===== src/rtl/noise_env_pwm.sv =====
// noise_env_pwm: gates a synchronised noise bit with an SPI-loaded, decaying 8-bit envelope
// and turns the gated level into a registered PWM bitstream for an RC-filter DAC.
module noise_env_pwm #(
    parameter int ENV_W      = 8,
    parameter int DIV_W      = 16,
    parameter int FRAME_BITS = 24
) (
    input  logic             sys_clk,
    input  logic             sys_rst,
    input  logic             noise_in,
    input  logic             spi_clock,
    input  logic             spi_data,
    input  logic             spi_cs,
    output logic             pwm_out,
    output logic [ENV_W-1:0] level,
    output logic             cfg_loaded,
    output logic             frame_err
);
    localparam int CNT_W = $clog2(FRAME_BITS + 2);
    localparam logic [CNT_W-1:0] FULL = CNT_W'(FRAME_BITS);
    localparam logic [CNT_W-1:0] SAT  = CNT_W'(FRAME_BITS + 1);

    logic [2:0]            sck_q, cs_q;
    logic [1:0]            mosi_q, noise_q;
    logic                  sck_rise, cs_fall, cs_rise, cs_low, noise_s;
    logic [FRAME_BITS-1:0] shift_q, shift_d;
    logic [CNT_W-1:0]      bitcnt_q, bitcnt_d, bit_base;
    logic                  armed_q, armed_d;
    logic [ENV_W-1:0]      env_q, env_d;
    logic [DIV_W-1:0]      div_q, div_d;
    logic [DIV_W-1:0]      presc_q, presc_d;
    logic [ENV_W-1:0]      level_q, level_d;
    logic [ENV_W-1:0]      pwm_cnt_q, pwm_cnt_d;
    logic [ENV_W-1:0]      duty_q, duty_d;
    logic                  pwm_q, pwm_d;
    logic                  cfg_q, cfg_d;
    logic                  err_q, err_d;
    logic                  commit, decay_tick;

    // Synchronisers carry no reset so the pin history survives sys_rst; a reset
    // therefore never fabricates a CS edge, and an interrupted frame stays unarmed.
    always_ff @(posedge sys_clk) begin
        sck_q   <= {sck_q[1:0], spi_clock};
        cs_q    <= {cs_q[1:0], spi_cs};
        mosi_q  <= {mosi_q[0], spi_data};
        noise_q <= {noise_q[0], noise_in};
    end

    assign sck_rise = sck_q[1] & ~sck_q[2];
    assign cs_fall  = cs_q[2] & ~cs_q[1];
    assign cs_rise  = ~cs_q[2] & cs_q[1];
    assign cs_low   = ~cs_q[1];
    assign noise_s  = noise_q[1];

    always_comb begin
        bit_base   = cs_fall ? '0 : bitcnt_q;
        shift_d    = (cs_low && sck_rise) ? {shift_q[FRAME_BITS-2:0], mosi_q[1]} : shift_q;
        bitcnt_d   = (cs_low && sck_rise && bit_base != SAT) ? bit_base + CNT_W'(1) : bit_base;
        armed_d    = cs_fall ? 1'b1 : (cs_rise ? 1'b0 : armed_q);
        // Only a frame opened by a CS fall seen since reset may commit.
        commit     = cs_rise && armed_q && bitcnt_q == FULL;
        cfg_d      = commit;
        err_d      = cs_rise && !commit;
        decay_tick = div_q != '0 && presc_q == div_q;
        env_d      = commit ? shift_q[FRAME_BITS-1 -: ENV_W]
                   : (decay_tick && env_q != '0) ? env_q - ENV_W'(1) : env_q;
        div_d      = commit ? shift_q[DIV_W-1:0] : div_q;
        presc_d    = (commit || decay_tick || div_q == '0) ? '0 : presc_q + DIV_W'(1);
        level_d    = noise_s ? env_q : '0;
        pwm_cnt_d  = pwm_cnt_q + ENV_W'(1);
        duty_d     = &pwm_cnt_q ? level_q : duty_q;
        pwm_d      = pwm_cnt_q < duty_q;
    end

    always_ff @(posedge sys_clk) begin
        if (sys_rst) begin
            shift_q   <= '0;
            bitcnt_q  <= '0;
            armed_q   <= 1'b0;
            env_q     <= '0;
            div_q     <= '0;
            presc_q   <= '0;
            level_q   <= '0;
            pwm_cnt_q <= '0;
            duty_q    <= '0;
            pwm_q     <= 1'b0;
            cfg_q     <= 1'b0;
            err_q     <= 1'b0;
        end else begin
            shift_q   <= shift_d;
            bitcnt_q  <= bitcnt_d;
            armed_q   <= armed_d;
            env_q     <= env_d;
            div_q     <= div_d;
            presc_q   <= presc_d;
            level_q   <= level_d;
            pwm_cnt_q <= pwm_cnt_d;
            duty_q    <= duty_d;
            pwm_q     <= pwm_d;
            cfg_q     <= cfg_d;
            err_q     <= err_d;
        end
    end

    assign pwm_out    = pwm_q;
    assign level      = level_q;
    assign cfg_loaded = cfg_q;
    assign frame_err  = err_q;
endmodule

===== config.mk =====
export PLATFORM = ihp-sg13g2
export DESIGN_NAME = noise_env_pwm
export DESIGN_NICKNAME = d
export VERILOG_FILES = /design/src/rtl/noise_env_pwm.sv
export SDC_FILE = /design/constraint.sdc
export NUM_CORES = 1
export LEC_CHECK = 0
export ABC_AREA = 1
export BUFFER_PORTS_ARGS = -buffer_cell sg13g2_buf_4
export CORE_AREA = 24 24 148 151
export CTS_BUF_LIST = sg13g2_buf_8
export CTS_CLUSTER_DIAMETER = 60
export DETAILED_ROUTE_END_ITERATION = 10
export DIE_AREA = 0 0 172 175
export GPL_TIMING_DRIVEN = 0
export PLACE_DENSITY = 0.77
export SETUP_SLACK_MARGIN = 0.05
export SLEW_MARGIN = 20
export SYNTH_ARGS = -nofsm -noshare
export SYNTH_HDL_FRONTEND = slang
export SYNTH_SLANG_ARGS = --single-unit

===== constraint.sdc =====
create_clock -name sys_clk -period 2.4 [get_ports sys_clk]
set_input_delay 0 -clock sys_clk [delete_from_list [all_inputs] [get_ports sys_clk]]
set_output_delay 0 -clock sys_clk [all_outputs]
set_load 0.02 [all_outputs]

==> results of run 1 <==
-- power breakdown --
group,internal (uW),switching [uW]
combinational,24.4,60.3
clock,522,404
sequential,2440,12.0
-- routing by layer --
metal	vias up	track usage (%)
Metal1	1945	-
Metal2	1552	16.3
Metal3	91	9.48
Metal4	0	0.0146
Metal5	-	0
-- cell type report --
type / count / area, sq um
sequential: 107 / 5240
fill: 725 / 4800
multi-input combinational: 302 / 2760
tie: 107 / 777
timing repair buffer: 37 / 423
inverter: 77 / 419
clock buffer: 17 / 401
buffer: 17 / 134
clock inverter: 5 / 27.2
-- through the flow --
stage	utilization [%]	area (sq um)	hold slack, ns	power, uW
floorplan	-	9330	0.0322	2530
global placement	63.7	9550	0.0919	2550
detailed placement	64.6	9670	0.0923	2550
CTS	68.0	10200	0.196	3480
global route	68.0	10200	0.198	3560
finish	68.0	10200	0.195	3470
-- final timing paths --
kind                                from  endpoint  slack, ns  cells after the start
worst min-delay path            sck_q[0]  sck_q[1]       0.19                      0
worst min register to register  sck_q[0]  sck_q[1]       0.19                      0
worst max-delay path            env_q[0]  env_q[3]       0.61                     12
worst max register to register  env_q[0]  env_q[3]       0.61                     12
-- cells in the final DEF, fill, tap and decap left out --
cell type,count
xnor2_1,8
and2_1,1
nor2b_2,1
buf_1,31
nor2_2,1
nor4_2,1
o21ai_1,63
a21oi_1,47
nand2_2,5
a221oi_1,1
nand2_1,46
and3_1,2
a22oi_1,9
buf_8,17
nor2b_1,17
tiehi,107
nor2_1,49
dlygate4sd3_1,5
inv_1,82
nand2b_1,1
nand3_1,4
nand4_1,5
buf_4,16
buf_2,2
nor4_1,6
xor2_1,9
nor3_2,3
nor3_1,23
dfrbpq_1,107
-- registers in the layout (all words and copies together) (netlist names), 2 cells and up --
register	flops
shift_q	24
div_q	16
presc_q	16
duty_q	8
env_q	8
level	8
pwm_cnt_q	8
bitcnt_q	5
cs_q	3
sck_q	3
mosi_q	2
noise_q	2
-- cell families after synthesis --
logic type / synth area share [%]
simple gates: 16.4
compound gates: 13.0
flops: 61.2
xor+xnor: 2.88
other cells: 0.0848
buf+inv: 6.46
==> metrics.md, run 1 <==
| Metric | Value |
|---|---|
| Status | `finished, violations left` |
| Failing checks | `max-fanout violations` |
| Initial antenna violation count | `0` |
| IO Port Bufs | `15` |
| Uppermost layer routed | `Metal4` |
| N_taps | `0` |
| Worst Tran Pin Value | `0.336 ns` |
| Metal3 wire length | `5270 um` |
| Crit path cell chain | `nor2_1, nand2_1, nor3_1, nand2_1, nor2_1, nand2_1, nand3_1, nand2_2, buf_4, buf_1, o21ai_1, nor2b_1` |
| Most frequent cell after synthesis | `dfrbpq_1` |
| Sequential share of the synthesized area | `61.2%` |
| Arr. time, crit path | `1.90 ns` |
| Share of the synthesized area in the top cell type | `61.2%` |
| Max Fanout on Critical Path | `8` |
| Setup ws final | `0.610 ns` |
| Area grow syn2layout | `18.9%` |
| Setup violations, final | `0` |
| Synth Register Bits | `107` |
| Max-slew violations | `0` |
| Die ar. | `30100 sq um` |
| Share of layout cells above drive strength 1 | `6.88%` |
| Cell repeated most along the worst path | `nand2_1` |
| Die Y | `175 um` |
| Setup Buffers After CTS | `0` |
| Drt wl/cell | `19.6 um` |
| Latest clock arrival within the worst-skew pair | `0.23 ns` |
| Largest net degree at the start of global routing | `17` |
| Worst setup EP type | `register` |
| Max clock buf depth | `2` |
| Worst IR Drop VDD | `4370 uV` |
| Nets@finish | `672` |
| Hold WC Path Type | `reg -> reg` |
| Initial Util | `57.1%` |
| Pre-CTS setup slack | `0.678 ns` |
| Drt via density | `5.36` |
| RSZ-0062 raised after global routing | `no` |
| Die Width | `172 um` |
| Slew HR | `86.6%` |
| Grt total ovfl | `0` |
| Antenna Violating Nets Remaining | `0` |
| Final HPWL DP | `10200 um` |
| CP bufs+invs | `2` |
| Critical path type | `reg -> reg` |
| Via Count | `3588` |
| Wire length on Metal4 | `486 um` |
| CP delay by family, top | `simple AND/OR/NAND/NOR gates` |
| Distinct cell type count after synthesis | `27` |
| Crit share post-route | `74.6%` |
| CTS tree | `done` |
| DRC errors left | `0` |
| Dpl cells | `642` |
| Avg Cell Area, Syn | `17.0 sq um` |
| First-pass GRT wire length | `22100 um` |
| Top cells by area, synth | `dfrbpq_1 (61%), o21ai_1 (6.7%), a21oi_1 (5.0%)` |
| MaxCap Viol Count | `0` |
| Crit-path slowest cell | `dfrbpq_1` |
| CP Launch Type | `register` |
| Clock sink total | `107` |
| Main synth FF type | `dfrbpq_1` |
| I/O pin cnt | `17` |
| Leakage Power | `0.350 uW` |
| Fin cells | `669` |
| Setup TNS Final | `0 ns` |
| Cts hold-fix bufs | `5` |
| Max stage delay on crit path | `0.22 ns` |
| Final hold vios | `0` |
| Initial DRT Pass Iterations | `5` |
| CP required | `2.51 ns` |
| Largest area contributor in the netlist | `dfrbpq_1` |
| Htree depth | `4` |
| Cell count after synthesis | `504` |
| Initial DRC Count | `260` |
| CTS root buffer | `buf_8` |
| Final Wtd Congestion | `0.442` |
| Synth top cells by count | `dfrbpq_1 (107), inv_1 (77), o21ai_1 (63), nor2_1 (49), a21oi_1 (47)` |
| Core region area | `15000 sq um` |
| YS warnings | `1` |
| GR Util All Layers | `6.28%` |
| Pins over their fanout limit | `1` |
| Cell Pwr Density | `341 nW/um^2` |
| CTS Buf Count | `17` |
| Area of the mapped netlist | `8560 sq um` |
| Routed WL | `13100 um` |
| Clock skew | `0.00794 ns` |
| Vias in the first global route | `3716` |
| N_diodes | `0` |
| Max Freq | `559 MHz` |
| FP Rows | `32` |
| Wl on Metal2 | `7370 um` |
| Reg clk slew, reported paths | `0.03 ns` |
| Crit path time final | `1.79 ns` |
| Resized Gates After CTS | `0` |
No activity file was read; power rests on OpenSTA's default activity.
==> run 2, diff against run 1 <==
--- a/config.mk
+++ b/config.mk
@@ -7,13 +7,13 @@
 export LEC_CHECK = 0
 export ABC_AREA = 1
 export BUFFER_PORTS_ARGS = -buffer_cell sg13g2_buf_4
-export CORE_AREA = 24 24 148 151
+export CORE_AREA = 24 24 150 153
 export CTS_BUF_LIST = sg13g2_buf_8
 export CTS_CLUSTER_DIAMETER = 60
 export DETAILED_ROUTE_END_ITERATION = 10
-export DIE_AREA = 0 0 172 175
+export DIE_AREA = 0 0 174 177
 export GPL_TIMING_DRIVEN = 0
-export PLACE_DENSITY = 0.77
+export PLACE_DENSITY = 0.78
 export SETUP_SLACK_MARGIN = 0.05
 export SLEW_MARGIN = 20
 export SYNTH_ARGS = -nofsm -noshare
==> constraint.sdc (replaced) <==
create_clock -name sys_clk -period 1.6 [get_ports sys_clk]
set_input_delay 0 -clock sys_clk [delete_from_list [all_inputs] [get_ports sys_clk]]
set_output_delay 0 -clock sys_clk [all_outputs]
set_load 0.02 [all_outputs]
==> run 2 against run 1 <==
The run still ends with max-fanout violations unresolved; first-iteration DRC count fell by 36%; combinational power rose by 48%; routed wire length fell by 1.6%; critical path depth fell by 3; critical path type unchanged; critical endpoint is now presc_q[15]; largest power group unchanged; highest routed layer is now Metal5.
==> metrics.md, run 2 (synthesized netlist as in run 1, its figures left out) <==
| Metric | Value |
|---|---|
| DRC errors left | `0 (unchanged)` |
| Pins over their fanout limit | `1 (unchanged)` |
| Vias in the first global route | `3553 (was 3716)` |
| CTS Buf Count | `17 (unchanged)` |
| MaxCap Viol Count | `0 (unchanged)` |
| Initial DRC Count | `166 (was 260)` |
| Routed WL | `12900 um (was 13100 um)` |
| Combinational share of power | `2.4% (about the same)` |
| Crit-path slowest cell | `nand4_1 (was dfrbpq_1)` |
| Max Fanout on Critical Path | `4 (was 8)` |
| Final hold vios | `0 (unchanged)` |
| CP required | `1.71 ns (was 2.51 ns)` |
| Area grow syn2layout | `20.9% (was 18.9%)` |
| GR Util All Layers | `5.91% (was 6.28%)` |
| Arr. time, crit path | `1.64 ns (was 1.90 ns)` |
| IO Port Bufs | `15 (unchanged)` |
| Drt via density | `5.24 (was 5.36)` |
| Initial DRT Pass Iterations | `4 (was 5)` |
| Die ar. | `30800 sq um (was 30100 sq um)` |
| Status | `finished, violations left (unchanged)` |
| I/O pin cnt | `17 (unchanged)` |
| N_taps | `0 (unchanged)` |
| Via Count | `3581 (was 3588)` |
| Initial antenna violation count | `0 (unchanged)` |
| Largest net degree at the start of global routing | `17 (unchanged)` |
| RSZ-0062 raised after global routing | `yes (was no)` |
| Clock share of power | `26.8% (was 26.7%)` |
| Crit path time final | `1.52 ns (was 1.79 ns)` |
| Max-slew violations | `0 (unchanged)` |
| Max FFs per register | `24 (unchanged)` |
| Largest register by flop count | `shift_q (unchanged)` |
| Share of layout cells above drive strength 1 | `9.36% (was 6.88%)` |
| Reg clk slew, reported paths | `0.03 ns (about the same)` |
| Critical path type | `reg -> reg (unchanged)` |
| Slew HR | `90.5% (was 86.6%)` |
| Htree depth | `4 (unchanged)` |
| Clock sink total | `107 (unchanged)` |
| CTS root buffer | `buf_8 (unchanged)` |
| FP Rows | `33 (was 32)` |
| Min Hold Slack | `0.193 ns (was 0.195 ns)` |
| Final HPWL DP | `10100 um (was 10200 um)` |
| Drt wl/cell | `18.9 um (was 19.6 um)` |
| Latest clock arrival within the worst-skew pair | `0.23 ns (about the same)` |
| Clock skew | `0.00294 ns (was 0.00794 ns)` |
| Leakage Power | `0.386 uW (was 0.350 uW)` |
| Worst setup EP type | `register (unchanged)` |
| Commonest non-fill, non-tap cell in the layout | `tiehi` |
| Die Y | `177 um (was 175 um)` |
| Max Freq | `657 MHz (was 559 MHz)` |
| Nets@finish | `687 (was 672)` |
| Grt total ovfl | `0 (unchanged)` |
| Sw Ratio | `13.8% (was 13.7%)` |
| CP Launch Type | `register (unchanged)` |
| Max stage delay on crit path | `0.22 ns (about the same)` |
| Cell Int Power | `4490 uW (was 2990 uW)` |
| Failing checks | `max-fanout violations (unchanged)` |
| Worst IR Drop VDD | `4450 uV (was 4370 uV)` |
| Core region area | `15700 sq um (was 15000 sq um)` |
| Crit share post-route | `95.2% (was 74.6%)` |
| Reg power frac | `70.8% (about the same)` |
| Antenna Violating Nets Remaining | `0 (unchanged)` |
| N_diodes | `0 (unchanged)` |
| First-pass GRT wire length | `21100 um (was 22100 um)` |
| Die Width | `174 um (was 172 um)` |
| Biggest regs | `shift_q: 24 flops, div_q: 16 flops, presc_q: 16 flops (unchanged)` |
| Final core utilization | `66.0% (was 68.0%)` |
| Max clock buf depth | `2 (unchanged)` |
| Cell Pwr Density | `503 nW/um^2 (was 341 nW/um^2)` |
| Initial Util | `54.6% (was 57.1%)` |
| Final Wtd Congestion | `0.458 (was 0.442)` |
| Setup violations, final | `0 (unchanged)` |
| Fill cells | `758 (was 725)` |
| Total Power | `5200 uW (was 3470 uW)` |
| Worst Tran Pin Value | `0.239 ns (was 0.336 ns)` |
| Net Sw Power | `716 uW (was 476 uW)` |
| Hold WC Path Type | `reg -> reg (unchanged)` |
| Most frequent cells in the layout | `tiehi (107), dfrbpq_1 (102), inv_1 (80) (was dfrbpq_1 (107), tiehi (107), inv_1 (82))` |
| CTS tree | `done (unchanged)` |
| Crit path cell chain | `nand2_2, nor3_2, nand4_1, nor3_2, nand4_1, nor3_2, nand2_2, nand2_2, nor2b_2 (was nor2_1, nand2_1, nor3_1, nand2_1, nor2_1, nand2_1, nand3_1, nand2_2, buf_4, buf_1, o21ai_1, nor2b_1)` |
## run 2: metal layers
layer	routed length [um]	share of wire (%)	GRT usage, %
Metal5	2	0.015	0
Metal4	417	3.2	0.102
Metal3	5090	39	8.47
Metal2	7420	57	16.0
## run 2: worst paths after layout
| path | startpoint | to | slack (ns) | cells past startpoint |
|---|---|---|---|---|
| worst min-delay path | sck_q[0] | sck_q[1] | 0.19 | 0 |
| worst min register to register | sck_q[0] | sck_q[1] | 0.19 | 0 |
| worst max-delay path | presc_q[0] | presc_q[15] | 0.08 | 9 |
| worst max register to register | presc_q[0] | presc_q[15] | 0.08 | 9 |
## run 2: power groups by stage
stage	Sequential (uW)	Combinational (uW)	Clock, uW
detailed placement	3720	112	0
global route	3690	145	1520
floorplan	3710	79.2	0
global placement	3720	101	0
CTS	3680	120	1430
finish	3680	125	1390
## run 2: final cells by class
cell class                      count  area (sq um)  area share (%)
Clock inverter                      5          27.2           0.263
Inverter                           77           423            4.09
Sequential cell                   107          5250            50.7
Timing Repair Buffer               52           537            5.19
Buffer                             17           134            1.30
Multi-Input combinational cell    302          2800            27.0
Clock buffer                       17           401            3.88
Tie cell                          107           777            7.50
## run 2: repair_timing
action / in CTS / in global routing
hold buffers: 5 / 0
pin swaps: 2 / 12
setup endpoints to repair: 18 / 27
setup buffers: 2 / 13
gates resized for setup: 6 / 12
hold endpoints to repair: 5 / 0
## run 2: critical path, delay by kind of cell, from the launching register on
| kind | cells | cell delay [ns] |
|---|---|---|
| flip-flops | 1 | 0.19 |
| AND/OR/NAND/NOR | 9 | 1.22 |
## run 2: per-stage QoR
stage                     setup slack (ns)  TNS [ns]  area, sq um  std cells
after floorplan                      0.282         0         9330        610
after global placement              0.0550         0         9550        625
after detailed placement            -0.109    -0.528         9670        642
after CTS                           0.0871         0        10200        671
after global routing               -0.0330   -0.0479        10300        684
final                               0.0775         0        10300        684
